Note: the PDK is modified. The flow below ran on IHP SG13G2 with a modified .lib file, in which the cells' delays, pin capacitances and power were randomly rescaled. The results are therefore not those of the original IHP SG13G2. The other PDK files (.lef, .gds, wire RC) are unchanged.

===== src/rtl/fb_write_arbiter_if.sv =====
// fb_write_arbiter_if
//   Bundles every signal that the framebuffer write arbiter exchanges with its
//   neighbours. This covers the two requester valid/ready write channels, the
//   clear control and status, and the BRAM port A write bus.
//
//   Modports
//     master : the writers / surrounding system side. It drives the requests
//              and clear_start, and observes the readys, the clear status and
//              the BRAM bus.
//     slave  : the arbiter side.
//
//   Signals
//     req0_valid/ready/addr/data : requester 0 (pixel/draw engine) write channel
//     req1_valid/ready/addr/data : requester 1 (host/UART loader) write channel
//     clear_start                : one-cycle pulse requesting a full clear
//     clear_busy, clear_done     : clear status; done pulses with the last write
//     ena, wea, addra, dia       : BRAM port A write bus
interface fb_write_arbiter_if #(
  parameter int DATA_WIDTH    = 16,
  parameter int ADDRESS_WIDTH = 10
);
  logic                     req0_valid;
  logic                     req0_ready;
  logic [ADDRESS_WIDTH-1:0] req0_addr;
  logic [DATA_WIDTH-1:0]    req0_data;

  logic                     req1_valid;
  logic                     req1_ready;
  logic [ADDRESS_WIDTH-1:0] req1_addr;
  logic [DATA_WIDTH-1:0]    req1_data;

  logic                     clear_start;
  logic                     clear_busy;
  logic                     clear_done;

  logic                     ena;
  logic                     wea;
  logic [ADDRESS_WIDTH-1:0] addra;
  logic [DATA_WIDTH-1:0]    dia;

  modport master (
    output req0_valid, req0_addr, req0_data,
    input  req0_ready,
    output req1_valid, req1_addr, req1_data,
    input  req1_ready,
    output clear_start,
    input  clear_busy, clear_done,
    input  ena, wea, addra, dia
  );

  modport slave (
    input  req0_valid, req0_addr, req0_data,
    output req0_ready,
    input  req1_valid, req1_addr, req1_data,
    output req1_ready,
    input  clear_start,
    output clear_busy, clear_done,
    output ena, wea, addra, dia
  );
endinterface


===== src/rtl/fb_write_arbiter.sv =====
// fb_write_arbiter
//   Shares port A (the write port) of the framebuffer dual-port BRAM between
//   requester 0 (draw engine) and requester 1 (host loader). Ties between the
//   two requesters are broken round-robin. An optional clear sequencer fills
//   every BRAM word with CLEAR_VALUE. Port B (scanout) is not touched here.
//
//   Every accepted write is registered. It appears on ena/wea/addra/dia in the
//   cycle after the handshake. In idle cycles, ena and wea are low while addra
//   and dia hold their last values.
//
//   Configuration macro: FB_ARB_CLEAR_EN
//     defined   : the clear sequencer (CLEAR state + address counter) is built.
//     undefined : no clear logic. clear_start is ignored and clear_busy and
//                 clear_done are tied low. The block is a pure arbiter.
//
//   Ports
//     i_clk   : single clock, shared with the BRAM
//     i_rst_n : asynchronous active-low reset
//     bus     : fb_write_arbiter_if.slave. It carries the requester
//               handshakes, the clear control/status and the BRAM port A
//               bus (ena, wea, addra, dia).
module fb_write_arbiter #(
  parameter int                    DATA_WIDTH  = 16,
  parameter int                    DATA_DEPTH  = 1024,
  parameter logic [DATA_WIDTH-1:0] CLEAR_VALUE = '0
) (
  input  logic              i_clk,
  input  logic              i_rst_n,
  fb_write_arbiter_if.slave bus
);

  localparam int ADDRESS_WIDTH = (DATA_DEPTH > 1) ? $clog2(DATA_DEPTH) : 1;

  // r_last_grant holds the id of the most recent winner. Its reset value is 1,
  // so requester 0 wins the first tie.
  logic                     r_last_grant;
  logic                     w_pick0;
  logic                     w_pick1;
  logic                     w_grant0;
  logic                     w_grant1;
  logic                     w_clear_wr;
  logic [ADDRESS_WIDTH-1:0] w_clear_addr;
  logic                     w_wr_en;
  logic [ADDRESS_WIDTH-1:0] w_wr_addr;
  logic [DATA_WIDTH-1:0]    w_wr_data;
  logic                     r_ena;
  logic [ADDRESS_WIDTH-1:0] r_addra;
  logic [DATA_WIDTH-1:0]    r_dia;

  // Round-robin choice: a lone requester always wins. On a tie, the requester
  // that did not win last time is chosen.
  always_comb begin
    w_pick0 = bus.req0_valid;
    w_pick1 = bus.req1_valid;
    if (bus.req0_valid && bus.req1_valid) begin
      w_pick0 = r_last_grant;
      w_pick1 = ~r_last_grant;
    end
  end

`ifdef FB_ARB_CLEAR_EN
  typedef enum logic {ST_IDLE, ST_CLEAR} state_t;

  localparam logic [ADDRESS_WIDTH-1:0] LAST_ADDR = ADDRESS_WIDTH'(DATA_DEPTH - 1);

  state_t                   r_state;
  state_t                   w_state_next;
  logic [ADDRESS_WIDTH-1:0] r_clear_cnt;
  logic [ADDRESS_WIDTH-1:0] w_clear_cnt_next;
  logic                     w_done_next;
  logic                     r_done;

  always_ff @(posedge i_clk or negedge i_rst_n) begin
    if (!i_rst_n) begin
      r_state     <= ST_IDLE;
      r_clear_cnt <= '0;
      r_done      <= 1'b0;
    end else begin
      r_state     <= w_state_next;
      r_clear_cnt <= w_clear_cnt_next;
      r_done      <= w_done_next;
    end
  end

  // A clear start in IDLE wins over any pending request, and that cycle grants
  // nothing. The counter stops at the last real address instead of wrapping,
  // so a depth that is not a power of 2 never writes past the end of the BRAM.
  always_comb begin
    w_state_next     = r_state;
    w_clear_cnt_next = r_clear_cnt;
    w_done_next      = 1'b0;
    w_grant0         = 1'b0;
    w_grant1         = 1'b0;
    w_clear_wr       = 1'b0;
    w_clear_addr     = r_clear_cnt;
    case (r_state)
      ST_IDLE: begin
        if (bus.clear_start) begin
          w_state_next     = ST_CLEAR;
          w_clear_cnt_next = '0;
        end else begin
          w_grant0 = w_pick0;
          w_grant1 = w_pick1;
        end
      end
      ST_CLEAR: begin
        w_clear_wr = 1'b1;
        if (r_clear_cnt == LAST_ADDR) begin
          w_done_next  = 1'b1;
          w_state_next = ST_IDLE;
        end else begin
          w_clear_cnt_next = r_clear_cnt + 1'b1;
        end
      end
      default: w_state_next = ST_IDLE;
    endcase
  end

  // Busy stays high until the final clear write has appeared on the bus.
  assign bus.clear_busy = (r_state == ST_CLEAR) || r_done;
  assign bus.clear_done = r_done;
`else
  logic w_unused_clear_start;

  assign w_unused_clear_start = bus.clear_start;
  assign w_grant0             = w_pick0;
  assign w_grant1             = w_pick1;
  assign w_clear_wr           = 1'b0;
  assign w_clear_addr         = '0;
  assign bus.clear_busy       = 1'b0;
  assign bus.clear_done       = 1'b0;
`endif

  assign bus.req0_ready = w_grant0;
  assign bus.req1_ready = w_grant1;

  // Select the single write issued this cycle (clear or winner). With no write,
  // the address and data hold their last values.
  always_comb begin
    w_wr_en   = 1'b0;
    w_wr_addr = r_addra;
    w_wr_data = r_dia;
    if (w_clear_wr) begin
      w_wr_en   = 1'b1;
      w_wr_addr = w_clear_addr;
      w_wr_data = CLEAR_VALUE;
    end else if (w_grant0) begin
      w_wr_en   = 1'b1;
      w_wr_addr = bus.req0_addr;
      w_wr_data = bus.req0_data;
    end else if (w_grant1) begin
      w_wr_en   = 1'b1;
      w_wr_addr = bus.req1_addr;
      w_wr_data = bus.req1_data;
    end
  end

  always_ff @(posedge i_clk or negedge i_rst_n) begin
    if (!i_rst_n) begin
      r_last_grant <= 1'b1;
      r_ena        <= 1'b0;
      r_addra      <= '0;
      r_dia        <= '0;
    end else begin
      r_ena <= w_wr_en;
      if (w_wr_en) begin
        r_addra <= w_wr_addr;
        r_dia   <= w_wr_data;
      end
      if (w_grant0) begin
        r_last_grant <= 1'b0;
      end else if (w_grant1) begin
        r_last_grant <= 1'b1;
      end
    end
  end

  assign bus.ena   = r_ena;
  assign bus.wea   = r_ena;
  assign bus.addra = r_addra;
  assign bus.dia   = r_dia;

endmodule


===== src/flat_wrapper.sv =====
// flat-port wrapper written by rule: the top's interface ports become plain ports
module fb_write_arbiter_flat 
#(
  parameter int                    DATA_WIDTH  = 16,
  parameter int                    DATA_DEPTH  = 1024,
  parameter logic [DATA_WIDTH-1:0] CLEAR_VALUE = '0
)
  (i_clk, i_rst_n, bus_req0_valid, bus_req0_addr, bus_req0_data, bus_req0_ready, bus_req1_valid, bus_req1_addr, bus_req1_data, bus_req1_ready, bus_clear_start, bus_clear_busy, bus_clear_done, bus_ena, bus_wea, bus_addra, bus_dia);
  fb_write_arbiter_if #(.DATA_WIDTH(DATA_WIDTH), .ADDRESS_WIDTH(($clog2((600))))) bus_i ();
  input  logic i_clk;
  input  logic i_rst_n;
  input wire logic [$bits(bus_i.req0_valid)-1:0] bus_req0_valid;
  input wire logic [$bits(bus_i.req0_addr)-1:0] bus_req0_addr;
  input wire logic [$bits(bus_i.req0_data)-1:0] bus_req0_data;
  output wire logic [$bits(bus_i.req0_ready)-1:0] bus_req0_ready;
  input wire logic [$bits(bus_i.req1_valid)-1:0] bus_req1_valid;
  input wire logic [$bits(bus_i.req1_addr)-1:0] bus_req1_addr;
  input wire logic [$bits(bus_i.req1_data)-1:0] bus_req1_data;
  output wire logic [$bits(bus_i.req1_ready)-1:0] bus_req1_ready;
  input wire logic [$bits(bus_i.clear_start)-1:0] bus_clear_start;
  output wire logic [$bits(bus_i.clear_busy)-1:0] bus_clear_busy;
  output wire logic [$bits(bus_i.clear_done)-1:0] bus_clear_done;
  output wire logic [$bits(bus_i.ena)-1:0] bus_ena;
  output wire logic [$bits(bus_i.wea)-1:0] bus_wea;
  output wire logic [$bits(bus_i.addra)-1:0] bus_addra;
  output wire logic [$bits(bus_i.dia)-1:0] bus_dia;
  assign bus_i.req0_valid = bus_req0_valid;
  assign bus_i.req0_addr = bus_req0_addr;
  assign bus_i.req0_data = bus_req0_data;
  assign bus_req0_ready = bus_i.req0_ready;
  assign bus_i.req1_valid = bus_req1_valid;
  assign bus_i.req1_addr = bus_req1_addr;
  assign bus_i.req1_data = bus_req1_data;
  assign bus_req1_ready = bus_i.req1_ready;
  assign bus_i.clear_start = bus_clear_start;
  assign bus_clear_busy = bus_i.clear_busy;
  assign bus_clear_done = bus_i.clear_done;
  assign bus_ena = bus_i.ena;
  assign bus_wea = bus_i.wea;
  assign bus_addra = bus_i.addra;
  assign bus_dia = bus_i.dia;
  fb_write_arbiter #(.DATA_WIDTH(DATA_WIDTH), .DATA_DEPTH(DATA_DEPTH), .CLEAR_VALUE(CLEAR_VALUE)) u_core (.i_clk(i_clk), .i_rst_n(i_rst_n), .bus(bus_i));
endmodule

===== config.mk =====
export PLATFORM = ihp-sg13g2
export DESIGN_NAME = fb_write_arbiter_flat
export DESIGN_NICKNAME = d
export VERILOG_FILES = /design/src/rtl/fb_write_arbiter_if.sv /design/src/rtl/fb_write_arbiter.sv /design/src/flat_wrapper.sv
export SDC_FILE = /design/constraint.sdc
export NUM_CORES = 1
export LEC_CHECK = 0
export ABC_AREA = 1
export BUFFER_PORTS_ARGS = -buffer_cell sg13g2_buf_2
export CORE_MARGIN = 18
export CORE_UTILIZATION = 51
export DETAILED_ROUTE_END_ITERATION = 6
export GPL_TIMING_DRIVEN = 1
export LIB_FILES = /design/modified/sg13g2_stdcell_typ_1p20V_25C.lib
export PLACE_DENSITY = 0.87
export SLEW_MARGIN = 20
export SYNTH_ARGS = -nofsm -noshare
export SYNTH_HDL_FRONTEND = slang
export SYNTH_SLANG_ARGS = --single-unit

===== constraint.sdc =====
create_clock -name i_clk -period 2.3 [get_ports i_clk]
set_clock_uncertainty 0.2 [all_clocks]
set_input_delay 0.345 -clock i_clk [delete_from_list [all_inputs] [get_ports i_clk]]
set_output_delay 0.345 -clock i_clk [all_outputs]
set_load 0.05 [all_outputs]

===== ihp-sg13g2_excerpts/config.mk =====
# Some lines of ihp-sg13g2/config.mk
# A value set with ?= is a default, which the design's own settings replace.
export DONT_USE_CELLS += \
sg13g2_lgcp_1 \
sg13g2_sighold \
sg13g2_slgcp_1 \
sg13g2_dfrbp_2
export IO_PLACER_V ?= Metal2
export IO_PLACER_H ?= Metal3
export MIN_ROUTING_LAYER    ?= Metal2
export MAX_ROUTING_LAYER    ?= Metal5

===== ihp-sg13g2_excerpts/tech.lef =====
# Some lines of ihp-sg13g2/lef/sg13g2_tech.lef
LAYER Metal2
  TYPE ROUTING ;
  DIRECTION VERTICAL ;
  PITCH 0.48 ;
  WIDTH 0.20 ;
END Metal2
LAYER Metal3
  TYPE ROUTING ;
  DIRECTION HORIZONTAL ;
  PITCH 0.42 ;
  WIDTH 0.20 ;
END Metal3
LAYER Metal4
  TYPE ROUTING ;
  DIRECTION VERTICAL ;
  PITCH 0.48 ;
  WIDTH 0.20 ;
END Metal4
LAYER Metal5
  TYPE ROUTING ;
  DIRECTION HORIZONTAL ;
  PITCH 0.42 ;
  WIDTH 0.20 ;
END Metal5
# Some lines of ihp-sg13g2/lef/sg13g2_stdcell.lef
SITE CoreSite
  CLASS CORE ;
  SIZE 0.48 BY 3.78 ;
END CoreSite

===== ihp-sg13g2_excerpts/setRC.tcl =====
# Some lines of ihp-sg13g2/setRC.tcl
# kohm/um and pF/um, for estimates until the routed wires are extracted.
set_layer_rc -layer Metal2 -resistance 2.53519E-03 -capacitance 1.69121E-04
set_layer_rc -layer Metal3 -resistance 1.54329E-03 -capacitance 1.82832E-04
set_layer_rc -layer Metal4 -resistance 6.31424E-04 -capacitance 1.66454E-04
set_layer_rc -layer Metal5 -resistance 6.84051E-04 -capacitance 8.57431E-05
set_wire_rc -signal -resistance 2.07259E-03 -capacitance 1.73072E-04
set_wire_rc -clock -resistance 2.48603E-03 -capacitance 1.44812E-04

===== ihp-sg13g2_excerpts/modified/cells.lib =====
/* modified .lib (not the original values) */
/* An excerpt, not the whole library; the values are the modified ones that the flow read. Cells:
   for some kinds of gate, the type with the most instances after synthesis of the first run. It
   also covers part of the worst setup path after synthesis of the first run. Some of that path's
   arcs have their delay table, with only the index points near the path's slews and loads. The
   other tables are samples, cut to their first index points. Other cells, attributes and tables are
   omitted. */
/* /design/modified/sg13g2_stdcell_typ_1p20V_25C.lib (modified) */
library (sg13g2_stdcell_typ_1p20V_25C) {
  delay_model : table_lookup;
  capacitive_load_unit (1,pf);
  leakage_power_unit : "1pW";
  time_unit : "1ns";
  voltage_unit : "1V";
  input_threshold_pct_fall : 50;
  input_threshold_pct_rise : 50;
  nom_voltage : 1.2;
  output_threshold_pct_fall : 50;
  output_threshold_pct_rise : 50;
  slew_lower_threshold_pct_fall : 20;
  slew_lower_threshold_pct_rise : 20;
  slew_upper_threshold_pct_fall : 80;
  slew_upper_threshold_pct_rise : 80;
  power_lut_template (POWER_7x7ds1) {
    variable_1 : input_transition_time;
    variable_2 : total_output_net_capacitance;
  }
  lu_table_template (TIMING_DELAY_7x7ds1) {
    variable_1 : input_net_transition;
    variable_2 : total_output_net_capacitance;
  }
  power_lut_template (passive_POWER_7x1ds1) {
    variable_1 : input_transition_time;
  }
  cell (sg13g2_a21oi_1) {
    area : 9.072;
    cell_leakage_power : 164.847;
    pin (Y) {
      direction : "output";
      function : "!((A1*A2)+B1)";
      max_capacitance : 0.3;
      timing () {
        related_pin : "A1";
        timing_sense : negative_unate;
        timing_type : combinational;
        cell_rise (TIMING_DELAY_7x7ds1) {
          index_1 ("0.0186, 0.0966");
          index_2 ("0.001, 0.0234");
          values ( \
            "0.0342444, 0.130453", \
            "0.0530329, 0.154148" \
          );
        }
      }
    }
    pin (A1) {
      direction : "input";
      capacitance : 0.00313448;
    }
    pin (A2) {
      direction : "input";
      capacitance : 0.00317147;
    }
    pin (B1) {
      direction : "input";
      capacitance : 0.00299342;
    }
  }
  cell (sg13g2_and2_1) {
    area : 9.072;
    cell_leakage_power : 213.296;
    pin (X) {
      direction : "output";
      function : "(A*B)";
      max_capacitance : 0.3;
      timing () {
        related_pin : "A";
        timing_sense : positive_unate;
        timing_type : combinational;
        cell_rise (TIMING_DELAY_7x7ds1) {
          index_1 ("0.0186, 0.0966, 0.174");
          index_2 ("0.039, 0.0648");
          values ( \
            "0.148392, 0.207844", \
            "0.175854, 0.235436", \
            "0.19426, 0.253849" \
          );
        }
      }
      internal_power () {
        related_pin : "B";
        rise_power (POWER_7x7ds1) {
          index_1 ("0.0186, 0.0966");
          index_2 ("0.001, 0.0234, 0.039");
          values ( \
            "0.00778735, 0.00818844, 0.00819078", \
            "0.00754167, 0.00790071, 0.00799671" \
          );
        }
      }
    }
    pin (A) {
      direction : "input";
      capacitance : 0.00264426;
    }
    pin (B) {
      direction : "input";
      capacitance : 0.00263756;
    }
  }
  cell (sg13g2_buf_16) {
    area : 45.36;
    pin (X) {
      direction : "output";
      function : "A";
      max_capacitance : 4.8;
      timing () {
        related_pin : "A";
        timing_sense : positive_unate;
        timing_type : combinational;
        cell_fall (TIMING_DELAY_7x7ds1) {
          index_1 ("0.0186, 0.0966");
          index_2 ("0.001, 0.3744");
          values ( \
            "0.0486046, 0.0997612", \
            "0.0771209, 0.129274" \
          );
        }
      }
    }
    pin (A) {
      direction : "input";
      capacitance : 0.0139809;
    }
  }
  cell (sg13g2_buf_4) {
    area : 14.5152;
    pin (X) {
      direction : "output";
      function : "A";
      max_capacitance : 1.2;
      timing () {
        related_pin : "A";
        timing_sense : positive_unate;
        timing_type : combinational;
        cell_rise (TIMING_DELAY_7x7ds1) {
          index_1 ("0.0186, 0.0966");
          index_2 ("0.001, 0.0936");
          values ( \
            "0.0545643, 0.112783", \
            "0.0866727, 0.145803" \
          );
        }
      }
    }
    pin (A) {
      direction : "input";
      capacitance : 0.00303576;
    }
  }
  cell (sg13g2_buf_8) {
    area : 23.5872;
    cell_leakage_power : 810.447;
    pin (X) {
      direction : "output";
      function : "A";
      max_capacitance : 2.4;
      timing () {
        related_pin : "A";
        timing_sense : positive_unate;
        timing_type : combinational;
        cell_rise (TIMING_DELAY_7x7ds1) {
          index_1 ("0.0186, 0.0966, 0.174");
          index_2 ("0.001, 0.1872, 0.312");
          values ( \
            "0.0430202, 0.0991075, 0.132885", \
            "0.0721324, 0.129125, 0.162788", \
            "0.0910725, 0.149577, 0.183168" \
          );
        }
      }
    }
    pin (A) {
      direction : "input";
      capacitance : 0.00702394;
    }
  }
  cell (sg13g2_dfrbpq_1) {
    area : 48.9888;
    cell_leakage_power : 934.244;
    pin (Q) {
      direction : "output";
      function : "IQ";
      max_capacitance : 0.3;
      timing () {
        related_pin : "CLK";
        timing_sense : non_unate;
        timing_type : rising_edge;
        cell_rise (TIMING_DELAY_7x7ds1) {
          index_1 ("0.0186, 0.0966, 0.174");
          index_2 ("0.001, 0.0234, 0.039");
          values ( \
            "0.159438, 0.225987, 0.270169", \
            "0.197761, 0.264896, 0.309197", \
            "0.223943, 0.290955, 0.335244" \
          );
        }
      }
    }
    pin (CLK) {
      direction : "input";
      capacitance : 0.00274198;
      internal_power () {
        rise_power (passive_POWER_7x1ds1) {
          index_1 ("0.0186, 0.0966");
          values ( \
            "0.0107154, 0.0103407" \
          );
        }
      }
    }
    pin (D) {
      direction : "input";
      capacitance : 0.00140542;
    }
    pin (RESET_B) {
      direction : "input";
      capacitance : 0.00503579;
    }
    ff (IQ,IQN) {
      clear : "RESET_B'";
      clocked_on : "CLK";
      next_state : "D";
    }
  }
  cell (sg13g2_inv_1) {
    area : 5.4432;
    cell_leakage_power : 95.7649;
    pin (Y) {
      direction : "output";
      function : "!(A)";
      max_capacitance : 0.3;
      timing () {
        related_pin : "A";
        timing_sense : negative_unate;
        timing_type : combinational;
        cell_rise (TIMING_DELAY_7x7ds1) {
          index_1 ("0.0186, 0.0966, 0.174");
          index_2 ("0.001, 0.0234, 0.039");
          values ( \
            "0.0269398, 0.111215, 0.167859", \
            "0.0521818, 0.166866, 0.225768", \
            "0.0647917, 0.210949, 0.27672" \
          );
        }
      }
    }
    pin (A) {
      direction : "input";
      capacitance : 0.00223661;
    }
  }
  cell (sg13g2_nand2_1) {
    area : 7.2576;
    pin (Y) {
      direction : "output";
      function : "!(A*B)";
      max_capacitance : 0.3;
      timing () {
        related_pin : "B";
        timing_sense : negative_unate;
        timing_type : combinational;
        cell_rise (TIMING_DELAY_7x7ds1) {
          index_1 ("0.0186, 0.0966, 0.174");
          index_2 ("0.001, 0.0234");
          values ( \
            "0.0296566, 0.101065", \
            "0.058505, 0.14949", \
            "0.0738504, 0.188272" \
          );
        }
      }
    }
    pin (A) {
      direction : "input";
      capacitance : 0.00225103;
    }
    pin (B) {
      direction : "input";
      capacitance : 0.00232293;
    }
  }
  cell (sg13g2_nand2_2) {
    area : 10.8864;
    cell_leakage_power : 295.495;
    pin (Y) {
      direction : "output";
      function : "!(A*B)";
      max_capacitance : 0.6;
    }
    pin (A) {
      direction : "input";
      capacitance : 0.00436146;
    }
    pin (B) {
      direction : "input";
      capacitance : 0.00445624;
    }
  }
  cell (sg13g2_nor2_1) {
    area : 7.2576;
    cell_leakage_power : 203.992;
    pin (Y) {
      direction : "output";
      function : "!(A+B)";
      max_capacitance : 0.3;
      timing () {
        related_pin : "A";
        timing_sense : negative_unate;
        timing_type : combinational;
        cell_rise (TIMING_DELAY_7x7ds1) {
          index_1 ("0.0186, 0.0966, 0.174");
          index_2 ("0.001, 0.0234, 0.039");
          values ( \
            "0.0448843, 0.185021, 0.281085", \
            "0.0702033, 0.218323, 0.314709", \
            "0.0839608, 0.24738, 0.344996" \
          );
        }
      }
    }
    pin (A) {
      direction : "input";
      capacitance : 0.00276702;
    }
    pin (B) {
      direction : "input";
      capacitance : 0.00265634;
    }
  }
  cell (sg13g2_o21ai_1) {
    area : 9.072;
    cell_leakage_power : 219.087;
    pin (Y) {
      direction : "output";
      function : "!((A1+A2)*B1)";
      max_capacitance : 0.3;
      timing () {
        related_pin : "A1";
        timing_sense : negative_unate;
        timing_type : combinational;
        cell_rise (TIMING_DELAY_7x7ds1) {
          index_1 ("0.0186, 0.0966");
          index_2 ("0.001, 0.0234");
          values ( \
            "0.0581521, 0.194555", \
            "0.082953, 0.222748" \
          );
        }
      }
      internal_power () {
        related_pin : "B1";
        rise_power (POWER_7x7ds1) {
          index_1 ("0.0186, 0.0966, 0.174");
          index_2 ("0.001, 0.0234, 0.039");
          values ( \
            "0.0012083, 0.00157471, 0.00156927", \
            "0.00109887, 0.00140631, 0.00143412", \
            "0.00120466, 0.00130311, 0.00140039" \
          );
        }
      }
    }
    pin (A1) {
      direction : "input";
      capacitance : 0.00350641;
    }
    pin (A2) {
      direction : "input";
      capacitance : 0.00347422;
    }
    pin (B1) {
      direction : "input";
      capacitance : 0.00333802;
    }
  }
  cell (sg13g2_tielo) {
    area : 7.2576;
    cell_leakage_power : 84.4581;
    pin (L_LO) {
      direction : "output";
      function : "0";
    }
  }
}

# results with the modified .lib
* After elaboration in Yosys (flattened, before gate mapping)
Cells that the tools add are included.
** Word-level totals
- Bits in registers :: 28
- Input port bits :: 57
- Output and inout bits :: 32
- Logic and storage cells :: 18
** Cells by class
- Multiplexer cells :: 10
- Bitwise gates (word level) :: 1
- Reductions and logical operators :: 3
** Operators by type and width (number)
- $mux 16 :: 2
- $mux 10 :: 2
- $mux 1 :: 6
- $reduce_and 2->1 :: 1
- $reduce_bool 2->1 :: 1
- $logic_and 1x1->1 :: 1
- $not 1->1 :: 1

* Longest topological paths before layout
Gate-level depths: netlist of the first run.
- Depth after elaboration :: 5
- Mapped depth :: 6
- Mapped depth without buffers :: 4

* Worst setup path after synthesis of the first run
OpenSTA, ideal clock, no wires.
- Path kind :: input -> output
- Start point :: input port bus_req0_valid
- End point :: output port bus_req1_ready
- Arrival time :: 757 ps
- Required time :: 1755 ps
- Slack :: 998 ps
- Stages :: 5
- Path buffers :: 3
- Path through :: buf_16 -> nand2_1 -> buf_8 -> buf_4 -> and2_1
** Between the ends
- Longest elaborated chain between the ends :: 2
** RTL lines
- from (decl) :: line flat_wrapper.sv:12 : input wire logic [$bits(bus_i.req0_valid)-1:0] bus_req0_valid;
- $logic_and 1x1->1 :: line fb_write_arbiter.sv:55 : if (bus.req0_valid && bus.req1_valid) begin
- $mux 1 :: line fb_write_arbiter.sv:55
- to (decl) :: line flat_wrapper.sv:19 : output wire logic [$bits(bus_i.req1_ready)-1:0] bus_req1_ready;
Every way passes these cells.

* Worst setup path in the final report of the first run
- Start point :: input port bus_req0_valid
- End point :: output port bus_req0_ready
** Between the ends
- Longest elaborated chain between the ends :: 2
** RTL lines
- $logic_and 1x1->1 :: line fb_write_arbiter.sv:55
- $mux 1 * :: line fb_write_arbiter.sv:55
- to (decl) :: line flat_wrapper.sv:15 : output wire logic [$bits(bus_i.req0_ready)-1:0] bus_req0_ready;
Mark *: on every way between the ends. The rest lies on a longest branch, timed or not.

* The excerpt's cells in the synthesized netlist of the first run
** Instances and area
- dfrbpq_1 :: number 28, area of all instances 1371.7 µm²
- and2_1 :: number 27, area of all instances 244.9 µm²
- o21ai_1 :: number 27, area of all instances 244.9 µm²
- a21oi_1 :: number 26, area of all instances 235.9 µm²
- nor2_1 :: number 26, area of all instances 188.7 µm²
- nand2_2 :: number 19, area of all instances 206.8 µm²
- nand2_1 :: number 8, area of all instances 58.1 µm²
- buf_8 :: number 5, area of all instances 117.9 µm²
- inv_1 :: number 3, area of all instances 16.3 µm²
- buf_4 :: number 2, area of all instances 29.0 µm²
- buf_16 :: number 1, area of all instances 45.4 µm²
- tielo :: number 1, area of all instances 7.3 µm²
- types not in the excerpt (4) :: number 10, area of all instances 88.9 µm²
- total :: number 183, area of all instances 2855.9 µm²

* Slew, load and delay along the worst setup path after synthesis of the first run
OpenSTA, ideal clock, no wires.
** Start of the path
- Path kind :: input -> output
- Input arrival :: 0.3450 ns
** Arcs
- buf_16 :: arc A->X, edge in and out fall->fall, slew at the input 0.0000 ns, output load 0.0269 pF, cell delay 0.0453 ns, output arrival 0.3903 ns
- nand2_1 :: arc B->Y, edge in and out fall->rise, slew at the input 0.0157 ns, output load 0.0071 pF, cell delay 0.0480 ns, output arrival 0.4383 ns
- buf_8 :: arc A->X, edge in and out rise->rise, slew at the input 0.0474 ns, output load 0.0312 pF, cell delay 0.0629 ns, output arrival 0.5012 ns
- buf_4 :: arc A->X, edge in and out rise->rise, slew at the input 0.0232 ns, output load 0.0309 pF, cell delay 0.0753 ns, output arrival 0.5765 ns
- and2_1 :: arc A->X, edge in and out rise->rise, slew at the input 0.0367 ns, output load 0.0500 pF, cell delay 0.1801 ns, output arrival 0.7567 ns
** End of the path
- Arrival time :: 0.7567 ns
- Required time :: 1.7550 ns
- Slack :: 0.9983 ns

# results with the modified .lib
==> summary.md, run 1 <==
| Metric | Value |
|---|---|
| Die H | 111 microns |
| Die ar. | 0.0123 sq mm |
| Clk slew on worst S/H paths | 0.04 ns |
| Unrepaired setup endpoints after global routing | false |
| Wire length on Metal3 | 2770 microns |
| Warnings from Yosys | 1 |
| Chip width | 111 microns |
| Delay-heaviest family, CP | buffers and inverters |
| Vias in the first global route | 1,505 |
| Buffers on Ports | 85 |
| Placement Rows | 19 |
| Largest net degree at the start of global routing | 9 |
| Fin. max-slew vios | 0 |
| Total Nets Final | 338 |
| Startpoint types | input port |
| Most frequent cells after synthesis | dfrbpq_1, and2_1, o21ai_1, a21oi_1, nor2_1 |
| Clock group share of total power | 13.4% |
| Iteration-0 DRC Markers | 75 |
| Max_cap viols | 0 |
| Primary FF master, synth | dfrbpq_1 |
| Slowest CP cell | buf_1 |
| Maximum net fanout on the critical path | 8 |
| Run status | finished clean |
| Root buffer cell | buf_4 |
| Sw Ratio | 26.9% |
| Maximum vdd drop | 4.50 mV |
| Least-Margin Pin Slew | 0.177 ns |
| N_diodes | 0 |
| Cell area after layout | 0.00360 sq mm |
| Placed cell area | 0.00353 sq mm |
| Leading area contributor after synthesis | dfrbpq_1 |
| Wire per inst | 23.0 microns |
| Count leader, synth | dfrbpq_1 |
| Worst Path Arrival | 1.01 ns |
| Detailed placement HPWL | 5440 microns |
| Layout area overhead | 26.2% |
| Clock latency at the later pin of the worst-skew pair | 0.15 ns |
| Vias per cell | 5.05 |
| Crit-path cells | buf_2 -> buf_1 -> inv_1 -> a21oi_2 -> buf_1 -> buf_2 |
| Worst Setup End Kind | output pin |
| Final Critical Period | 1.55 ns |
| Postcts setup bufs | 0 |
| Slowest stage delay, CP | 0.14 ns |
| CTS tree | done |
| Pwr Total | 1130 uW |
| Setup TNS | 0 ns |
| Final Hold Fails | 0 |
| Seq pwr share | 63.8% |
| Slew headroom | 92.9% |
| Initial antenna violation count | 0 |
| Tap cells | 0 |
| Fmax | 644 MHz |
| # clock sinks | 28 |
| DRT Pass-1 Iters | 4 |
| Gr ovfl total | 0 |
| IO Pins | 89 |
| Seq/Total Area, Yosys | 48.0% |
| Mapped Area | 0.00286 sq mm |
| Post-CTS Hold Buffers | 0 |
| First-pass GRT wire length | 9850 microns |
| Syn Area/Cell | 15.6 sq um |
| Metal4 routed WL | 76 microns |
| Critical Path RT | 1.75 ns |
| Switch Pwr | 303 uW |
| Dominant cells by area after synthesis | dfrbpq_1, and2_1, o21ai_1 |
| Max-fanout violation count | 0 |
| Synth top area share | 48.0% |
| Final setup fails | 0 |
| Synth cell types | 16 |
| TritonCTS Buffers | 5 |
| Post-CTS sizing | 0 |
| Placeable Area | 0.00534 sq mm |
| Period Utilization, post-route | 67.5% |
| Total Wirelength | 6430 microns |
| Antenna-violating nets left | 0 |
| H-tree levels | 2 |
| #FFs+latches synth | 28 |
| Kind of critical path | in -> out |
| Cells after Synth | 183 |
| Initial Utilization | 53.4% |
| All-layer global routing usage | 7.36% |
| DRC errors left | 0 |
| Min-Delay Path Class | reg -> reg |
| CP Buf/Inv Count | 5 |
| Static Leak | 0.188 uW |
| Power Internal | 825 uW |
| Share of cells above drive strength 1 | 39.8% |
| Via count | 1,409 |
| Final GP Congestion | 0.529 |
| Power Dens Cells | 313 mW/mm^2 |
| Combinational power share | 22.9% |
| Routed Metal2 length | 3580 microns |
| Clock Path Buffers | 2 |
-- cells in the final DEF (no fill, tap or decap) --
cell type | synthesis | layout
o21ai_1 | 27 | 27
and2_1 | 27 | 27
a21oi_1 | 26 | 26
tielo | 1 | 2
nand2_1 | 8 | 8
nand2_2 | 19 | 19
buf_4 | 2 | 5
nor2_1 | 26 | 26
buf_2 | 3 | 85
inv_1 | 3 | 3
buf_1 | 5 | 21
a21oi_2 | 1 | 1
dfrbpq_1 | 28 | 28
nor2_2 | 1 | 1
-- flip-flops by register name, summed over array words and instances (netlist names) --
| name | count |
|---|---|
| u_core.r_last_grant | 1 |
| u_core.bus.ena | 1 |
| u_core.bus.addra | 10 |
| u_core.bus.dia | 16 |
-- through the flow --
step           setup WS (ns)  util (%)  cells  hold WS, ns
2_1_floorplan          0.998         -    184        0.109
3_3_place_gp           0.746      66.1    274       0.0723
3_5_place_dp           0.731      66.1    274       0.0790
4_1_cts                0.731      67.4    279       0.0898
5_1_grt                0.672      67.4    279       0.0961
6_report               0.746      67.4    279       0.0851
-- area by class of cell --
cell class / instances / area, sq um
Fill cell: 298 / 1740
Sequential cell: 28 / 1370
Multi-Input combinational cell: 135 / 1200
Timing Repair Buffer: 106 / 924
Clock buffer: 5 / 72.6
Inverter: 3 / 16.3
Tie cell: 2 / 14.5
-- worst register-to-register path, delay by kind of cell, from the launching register on --
family | cells | stage delay (ns)
buf+inv | 4 | 0.48
flops | 1 | 0.19
compound gates | 2 | 0.17
simple gates | 1 | 0.05
-- power by group through the flow --
stage / Combinational, uW / Sequential [uW] / Clock [uW]
2_1_floorplan: 88.4 / 818 / 0
3_3_place_gp: 256 / 723 / 0
3_5_place_dp: 260 / 725 / 0
4_1_cts: 261 / 720 / 151
5_1_grt: 280 / 723 / 170
6_report: 258 / 719 / 151
-- logic make-up after synthesis --
| kind of cell | synth area share (%) |
|---|---|
| AOI/OAI and AO/OA | 17.3 |
| buffers and inverters | 9.53 |
| DFF | 48.0 |
| other | 0.254 |
| and+or+nand+nor | 24.8 |
-- metal layers --
| metal | vias to the layer above | share of wire (%) | global-route usage (%) |
|---|---|---|---|
| Metal5 | - | 0 | 0 |
| Metal4 | 0 | 1.2 | 0 |
| Metal3 | 18 | 43 | 11.2 |
| Metal2 | 584 | 56 | 19.3 |
| Metal1 | 807 | - | - |
-- worst paths after layout --
| path | slack [ns] | from | cells after the start | endpoint |
|---|---|---|---|---|
| worst max register to register | 1.07 | u_core.r_last_grant$_DFFE_PN1P_ | 7 | u_core.bus.addra[0]$_DFFE_PN0P_ |
| worst min-delay path | 0.09 | u_core.bus.dia[12]$_DFFE_PN0P_ | 2 | u_core.bus.dia[12]$_DFFE_PN0P_ |
| min in group asynchronous | 0.17 | i_rst_n | 1 | u_core.bus.dia[12]$_DFFE_PN0P_ |
| worst max-delay path | 0.75 | bus_req0_valid | 6 | bus_req0_ready |
| worst min register to register | 0.09 | u_core.bus.dia[12]$_DFFE_PN0P_ | 2 | u_core.bus.dia[12]$_DFFE_PN0P_ |
| max in group asynchronous | 1.36 | i_rst_n | 3 | u_core.bus.dia[2]$_DFFE_PN0P_ |
Power figures use the tool's default switching activity.
==> inputs of run 2 (changes only) <==
--- a/config.mk
+++ b/config.mk
@@ -5,14 +5,14 @@
 export SDC_FILE = /design/constraint.sdc
 export NUM_CORES = 1
 export LEC_CHECK = 0
-export ABC_AREA = 1
+export ABC_AREA = 0
 export BUFFER_PORTS_ARGS = -buffer_cell sg13g2_buf_2
 export CORE_MARGIN = 18
-export CORE_UTILIZATION = 51
+export CORE_UTILIZATION = 41
 export DETAILED_ROUTE_END_ITERATION = 6
 export GPL_TIMING_DRIVEN = 1
 export LIB_FILES = /design/modified/sg13g2_stdcell_typ_1p20V_25C.lib
-export PLACE_DENSITY = 0.87
+export PLACE_DENSITY = 0.78
 export SLEW_MARGIN = 20
 export SYNTH_ARGS = -nofsm -noshare
 export SYNTH_HDL_FRONTEND = slang
==> constraint.sdc (replaced) <==
create_clock -name i_clk -period 1.4 [get_ports i_clk]
set_clock_uncertainty 0.2 [all_clocks]
set_input_delay 0.21 -clock i_clk [delete_from_list [all_inputs] [get_ports i_clk]]
set_output_delay 0.21 -clock i_clk [all_outputs]
set_load 0.05 [all_outputs]
# results with the modified .lib
==> run 2 against run 1 <==
Net effect:
- register-to-register slack worse by 0.71 ns
- via count down 13%
- first-iteration DRC count down 15%
- clock-buffer cell count unchanged
- worst setup slack worse by 0.52 ns
- utilization down 10 points
- largest cell class unchanged
==> summary.md, run 2 <==
| Metric | Value |
|---|---|
| N_diodes | 0 (unchanged) |
| Antenna-violating nets left | 0 (unchanged) |
| Clk slew on worst S/H paths | 0.04 ns (about the same) |
| All-layer global routing usage | 6.59% (-0.77 points) |
| Final Critical Period | 1.18 ns |
| Via count | 1,223 (-13%) |
| Unrepaired setup endpoints after global routing | false |
| Largest net degree at the start of global routing | 9 (unchanged) |
| CTS tree | done |
| H-tree levels | 2 (unchanged) |
| Setup TNS | 0 ns (unchanged) |
| Delay-heaviest family, CP | flip-flops |
| Synth top area share | 55.1% (+7.1 points) |
| Slowest stage delay, CP | 0.25 ns (+0.11 ns) |
| Seq/Total Area, Yosys | 55.1% (+7.1 points) |
| Chip width | 114 microns (+2.8%) |
| Vias per cell | 4.83 (-4.3%) |
| Detailed placement HPWL | 5110 microns (-6.0%) |
| Least-Margin Pin Slew | 0.183 ns (+0.00617 ns) |
| Placement Rows | 20 (+1) |
| Most frequent cells in the layout | buf_2, inv_1, dfrbpq_1, nor2_1, a221oi_1 |
| Switch Pwr | 464 uW (+53%) |
| Fin. max-slew vios | 0 (unchanged) |
| Cells after Synth | 154 (-16%) |
| Synth cell types | 17 (+1) |
| Iteration-0 DRC Markers | 64 (-15%) |
| Worst Path Arrival | 0.77 ns (-0.24 ns) |
| Die ar. | 0.0130 sq mm (+5.7%) |
| Die H | 114 microns (+2.8%) |
| Buffers on Ports | 85 (unchanged) |
| Metal4 Usage GRT | 0% (unchanged) |
| Slowest CP cell | dfrbpq_1 |
| Placeable Area | 0.00584 sq mm (+9.3%) |
| Share of cells above drive strength 1 | 37.9% (-1.8 points) |
| Slew headroom | 92.7% (-0.25 points) |
| Fmax | 849 MHz |
| Clock group share of total power | 13.9% (+0.5 points) |
| Hold path endpoint | u_core.bus.dia[11]$_DFFE_PN0P_ |
| Dominant cells by area after synthesis | dfrbpq_1, a221oi_1, inv_1 |
| Final setup fails | 0 (unchanged) |
| Crit-path cells | nor2b_2 -> nor2_2 -> buf_2 |
| Final Hold Fails | 0 (unchanged) |
| Gr ovfl total | 0 (unchanged) |
| Leading area contributor after synthesis | dfrbpq_1 |
| Primary FF master, synth | dfrbpq_1 |
| FF-to-FF path depth | 5 (-2) |
| Sw Ratio | 26.0% (-0.88 points) |
| Max FFs per register | 16 (unchanged) |
| Final GP Congestion | 0.517 (-2.3%) |
| Metal3 Usage GRT | 9.61% (-1.6 points) |
| Run status | finished clean |
| Layout area overhead | 33.7% |
| Worst reg2reg endpoint | u_core.bus.addra[3]$_DFFE_PN0P_ |
| Seq pwr share | 64.9% (+1.1 points) |
| Startpoint types | flip-flop |
| Placed cell area | 0.00326 sq mm (-7.8%) |
| Power Dens Cells | 536 mW/mm^2 (+71%) |
| Power Internal | 1320 uW (+60%) |
| Most common cell after layout, fill and taps aside | buf_2 |
| Static Leak | 0.255 uW (+36%) |
| CP Buf/Inv Count | 1 (-4) |
| Cell area after layout | 0.00333 sq mm (-7.7%) |
| Max-fanout violation count | 0 (unchanged) |
| Post-CTS Hold Buffers | 0 (unchanged) |
| TritonCTS Buffers | 5 (unchanged) |
| Critical Path RT | 0.99 ns (-0.76 ns) |
| Register area | 0.00137 sq mm (unchanged) |
| Period Utilization, post-route | 84.1% |
| DRC errors left | 0 (unchanged) |
| Maximum vdd drop | 3.25 mV (-28%) |
| Syn Area/Cell | 16.2 sq um (+3.6%) |
| Combinational power share | 21.2% (-1.7 points) |
| Post-CTS sizing | 0 (unchanged) |
| Most frequent cells after synthesis | inv_1, dfrbpq_1, a221oi_1, nor2_1, buf_1 |
| Postcts setup bufs | 0 (unchanged) |
| Routed Metal2 length | 3520 microns (-1.8%) |
| #FFs+latches synth | 28 (unchanged) |
| Total Nets Final | 312 (-7.7%) |
| Worst Setup End Kind | output pin |
| Mapped Area | 0.00249 sq mm (-13%) |
| First-pass GRT wire length | 9120 microns (-7.5%) |
| Tap cells | 0 (unchanged) |
| Clock latency at the later pin of the worst-skew pair | 0.14 ns (about the same) |
| Initial antenna violation count | 0 (unchanged) |
| Wire per inst | 24.1 microns (+4.4%) |
| Vias in the first global route | 1,350 (-10%) |
| Max_cap viols | 0 (unchanged) |
| Busiest grt layer | Metal2 |
| Maximum net fanout on the critical path | 6 (-2) |
| Root buffer cell | buf_4 |
| # clock sinks | 28 (unchanged) |
| Wire length on Metal3 | 2540 microns (-8.3%) |
| Hold_sp | bus_req1_data[11] |
| Total Wirelength | 6090 microns (-5.3%) |
| Count leader, synth | inv_1 |
| Fillers | 344 (+15%) |
| Warnings from Yosys | 1 (unchanged) |
| R2R setup slack | 0.36 ns (-0.71 ns) |
| Worst hold path depth | 3 (+1) |
| Clock Path Buffers | 2 (unchanged) |
| Kind of critical path | reg -> out |
| Metal2 usage | 17.8% (-1.6 points) |
| Metal4 routed WL | 23 microns (-70%) |
| Initial Utilization | 42.6% (-11 points) |
| IO Pins | 89 (unchanged) |
| Min-Delay Path Class | in -> reg |
| Critical R2R Launch | u_core.r_last_grant$_DFFE_PN1P_ |
| Area of the multi-input gates | 677 sq um (-44%) |
| DRT Pass-1 Iters | 4 (unchanged) |
## run 2: cell types whose count changed after synthesis, moves of 2 or more
cell	delta
inv_1	+47
and2_1	-27
a221oi_1	+26
a21oi_1	-25
o21ai_1	-24
nand2_2	-19
nand2_1	-8
buf_8	-3
nand2b_1	+3
buf_4	-2
## run 2: final cells by class
class / instances / area share (%)
inverters: 51 / 8.40
clock buffers: 5 / 2.18
repair buffers: 104 / 27.4
flip-flops and latches: 28 / 41.2
tie cells: 2 / 0.436
multi-input cells: 63 / 20.3
## run 2: through the flow
step / util, % / setup WS, ns / hold slack, ns / std cells / total power [uW]
after floorplan: - / 0.384 / 0.109 / 155 / 1410
after global placement: 55.7 / 0.333 / 0.0911 / 248 / 1540
after detailed placement: 55.7 / 0.301 / 0.0924 / 248 / 1550
after CTS: 57.0 / 0.204 / 0.0120 / 253 / 1800
after global routing: 57.0 / 0.138 / 0.0151 / 253 / 1860
final: 57.0 / 0.222 / 0.0161 / 253 / 1780
## run 2: cell families (layout without fill, tap and decap cells)
logic type	count (synthesis)	in the layout	share of synthesized area (%)
flops	28	28	55.1
simple gates	32	32	10.1
compound gates	31	31	17.1
other cells	1	2	0.292
buf+inv	62	160	17.4
## run 2: worst max path at each step
| stage | from | slack (ns) | end | depth (start not counted) |
|---|---|---|---|---|
| 6_report | u_core.r_last_grant$_DFFE_PN1P_ | 0.22 | bus_req1_ready | 3 |
| 5_1_grt | u_core.r_last_grant$_DFFE_PN1P_ | 0.14 | bus_req1_ready | 3 |
| 4_1_cts | u_core.r_last_grant$_DFFE_PN1P_ | 0.20 | bus_req1_ready | 3 |
| 3_5_place_dp | bus_req0_valid | 0.30 | u_core.bus.dia[2]$_DFFE_PN0P_ | 5 |
| 3_3_place_gp | bus_req0_valid | 0.33 | u_core.bus.addra[6]$_DFFE_PN0P_ | 6 |
| 2_1_floorplan | bus_req0_valid | 0.38 | bus_req1_ready | 4 |
## run 2: power by group through the flow
stage / registers (uW) / clock network [uW] / logic (uW)
after detailed placement: 1170 / 0 / 383
after floorplan: 1320 / 0 / 96.6
final: 1160 / 248 / 377
after global placement: 1170 / 0 / 377
after global routing: 1170 / 281 / 411
after CTS: 1160 / 254 / 384
## run 2: per-layer routing
layer	up-vias	part of all wire, %
Metal3	6	42
Metal5	-	0
Metal4	0	0.38
Metal1	711	-
Metal2	506	58
## run 2: worst min-delay path, stage by stage
cell,delay [ns]
buf_2,0.04
inv_1,0.04
a221oi_1,0.04
==> inputs of run 3 (changes only) <==
--- a/config.mk
+++ b/config.mk
@@ -8,11 +8,11 @@
 export ABC_AREA = 0
 export BUFFER_PORTS_ARGS = -buffer_cell sg13g2_buf_2
 export CORE_MARGIN = 18
-export CORE_UTILIZATION = 41
+export CORE_UTILIZATION = 45
 export DETAILED_ROUTE_END_ITERATION = 6
 export GPL_TIMING_DRIVEN = 1
 export LIB_FILES = /design/modified/sg13g2_stdcell_typ_1p20V_25C.lib
-export PLACE_DENSITY = 0.78
+export PLACE_DENSITY = 0.81
 export SLEW_MARGIN = 20
 export SYNTH_ARGS = -nofsm -noshare
 export SYNTH_HDL_FRONTEND = slang
==> constraint.sdc (replaced) <==
create_clock -name i_clk -period 1.09 [get_ports i_clk]
set_clock_uncertainty 0.2 [all_clocks]
set_input_delay 0.1635 -clock i_clk [delete_from_list [all_inputs] [get_ports i_clk]]
set_output_delay 0.1635 -clock i_clk [all_outputs]
set_load 0.05 [all_outputs]
# results with the modified .lib
==> run 3 against run 2 <==
Net effect:
- worst setup slack got worse by 0.14 ns
- critical path type unchanged
- combinational power rose by 54%
- critical path depth rose by 1
- highest routed layer unchanged
- power rose by 33%
- global-route usage rose by 2.4 points
==> summary.md, run 3 (synthesized netlist as in run 2, its figures left out) <==
| Metric | Value |
|---|---|
| Run status | finished clean |
| Most common cell after layout, fill and taps aside | buf_2 |
| Metal3 Usage GRT | 12.1% (+2.5 points) |
| Via count | 1,533 (+25%) |
| Max_cap viols | 0 (unchanged) |
| Critical R2R Launch | u_core.r_last_grant$_DFFE_PN1P_ |
| Busiest grt layer | Metal2 |
| Detailed placement HPWL | 5090 microns (-0.27%) |
| Register area | 0.00137 sq mm (+0.13%) |
| Fin. max-slew vios | 0 (unchanged) |
| Slew headroom | 93.9% (+1.2 points) |
| Area of the multi-input gates | 677 sq um (unchanged) |
| Final Hold Fails | 0 (unchanged) |
| Vias in the first global route | 1,578 (+17%) |
| Final Critical Period | 1.01 ns |
| Final setup fails | 0 (unchanged) |
| Chip width | 110 microns (-3.1%) |
| Startpoint types | flip-flop |
| Root buffer cell | buf_4 |
| Clk slew on worst S/H paths | 0.04 ns (about the same) |
| Critical path capture point | bus_req1_ready |
| Share of cells above drive strength 1 | 33.4% (-4.5 points) |
| Gr ovfl total | 0 (unchanged) |
| Fmax | 994 MHz |
| Worst reg2reg endpoint | u_core.bus.dia[1]$_DFFE_PN0P_ |
| Placement Rows | 19 (-5.0%) |
| Final GP Congestion | 0.550 (+6.3%) |
| Vias per cell | 5.08 (+5.0%) |
| Static Leak | 0.164 uW (-36%) |
| First-pass GRT wire length | 11,600 microns (+27%) |
| # clock sinks | 28 (unchanged) |
| Largest net degree at the start of global routing | 9 (unchanged) |
| Initial antenna violation count | 0 (unchanged) |
| Metal4 Usage GRT | 0% (unchanged) |
| Total Wirelength | 7620 microns (+25%) |
| Worst Setup End Kind | output pin |
| Wire per inst | 25.2 microns (+4.8%) |
| Setup TNS | 0 ns (unchanged) |
| Critical Path RT | 0.73 ns (-0.26 ns) |
| CTS tree | done |
| Maximum net fanout on the critical path | 8 (+2) |
| Final Core Density | 78.0% (+21 points) |
| Power Dens Cells | 575 mW/mm^2 (+7.2%) |
| Placeable Area | 0.00531 sq mm (-9.1%) |
| Worst Path Arrival | 0.64 ns (-0.13 ns) |
| Die ar. | 0.0122 sq mm (-6.1%) |
| Most frequent cells in the layout | buf_2, inv_1, dlygate4sd3_1, dfrbpq_1 |
| FF-to-FF path depth | 5 (unchanged) |
| Min-Delay Path Class | in -> async |
| Unrepaired setup endpoints after global routing | false |
| N_diodes | 0 (unchanged) |
| DRC errors left | 0 (unchanged) |
| Layout area overhead | 66.4% |
| Clock Path Buffers | 2 (unchanged) |
| Maximum vdd drop | 3.05 mV (-6.2%) |
| Clock latency at the later pin of the worst-skew pair | 0.14 ns (about the same) |
| Metal2 usage | 25.5% (+7.8 points) |
| Total Nets Final | 361 (+16%) |
| Die H | 110 microns (-3.1%) |
| Iteration-0 DRC Markers | 122 (+91%) |
| Max-fanout violation count | 0 (unchanged) |
| Antenna-violating nets left | 0 (unchanged) |
| Buffers on Ports | 85 (unchanged) |
| Tap cells | 0 (unchanged) |
| H-tree levels | 2 (unchanged) |
| Fillers | 208 (-40%) |
| Initial Utilization | 46.9% (+4.3 points) |
| IO Pins | 89 (unchanged) |
| DRT Pass-1 Iters | 4 (unchanged) |
| TritonCTS Buffers | 5 (unchanged) |
| Max FFs per register | 16 (unchanged) |
| CP startpoint | u_core.r_last_grant$_DFFE_PN1P_ |
| All-layer global routing usage | 8.95% (+2.4 points) |
| Least-Margin Pin Slew | 0.153 ns (-0.0301 ns) |
| R2R setup slack | 0.15 ns (-0.21 ns) |
| Period Utilization, post-route | 92.3% |
| Kind of critical path | reg -> out |
run 3: changes by cell type in the layout (fill, tap and decap cells not counted):
cell / delta
dlygate4sd3_1: +49
buf_1: -4
buf_4: +1
dfrbpq_1: -1
dfrbpq_2: +1
buf_2: +3
run 3: where the power goes:
group | switching, uW | total, uW | internal [uW]
registers | 37.5 | 1490 | 1450
clock network | 193 | 313 | 121
logic | 385 | 581 | 196
run 3: worst min path at each step:
stage	start	endpoint	depth (start not counted)	slack [ns]
2_1_floorplan	i_rst_n	u_core.bus.addra[0]$_DFFE_PN0P_	0	0.06
3_3_place_gp	u_core.bus.addra[2]$_DFFE_PN0P_	u_core.bus.addra[2]$_DFFE_PN0P_	2	0.09
3_5_place_dp	u_core.bus.addra[3]$_DFFE_PN0P_	u_core.bus.addra[3]$_DFFE_PN0P_	2	0.1
4_1_cts	bus_req1_valid	u_core.bus.addra[9]$_DFFE_PN0P_	3	0.02
5_1_grt	i_rst_n	u_core.bus.addra[0]$_DFFE_PN0P_	1	0.02
6_report	i_rst_n	u_core.bus.addra[0]$_DFFE_PN0P_	1	0.03
run 3: stage by stage:
stage / hold WS (ns) / setup slack (ns) / std cells / total power, uW / area, sq um
floorplan: 0.0624 / 0.157 / 155 / 1820 / 2500
global placement: 0.0921 / 0.117 / 247 / 1980 / 3260
detailed placement: 0.0952 / 0.0908 / 247 / 1990 / 3260
CTS: 0.0230 / 0.0320 / 301 / 2390 / 4130
global route: 0.0203 / 0.0204 / 302 / 2480 / 4140
finish: 0.0268 / 0.0839 / 302 / 2380 / 4140
run 3: layout make-up:
type,count,share of cell area [%]
Inverter,51,6.75
Sequential cell,28,33.2
Multi-Input combinational cell,63,16.3
Timing Repair Buffer,153,41.7
Clock buffer,5,1.75
Tie cell,2,0.350
run 3: critical path: stages (launching register included):
cell and delay [ns]:
dfrbpq_2 0.21, nor2b_2 0.04, nor2_2 0.05, buf_2 0.09, buf_4 0.11
run 3: what timing repair did:
action,in CTS,in global routing
hold buffers,49,0
endpoints found under the hold margin,26,0
setup endpoints to repair,1,1
resized for setup,1,1
cloned,0,0
setup buffers,0,1
run 3: routing by layer:
metal   wire (microns)  vias up
Metal3            3010       44
Metal1               -      808
Metal5               0        -
Metal4             384        0
Metal2            4220      681
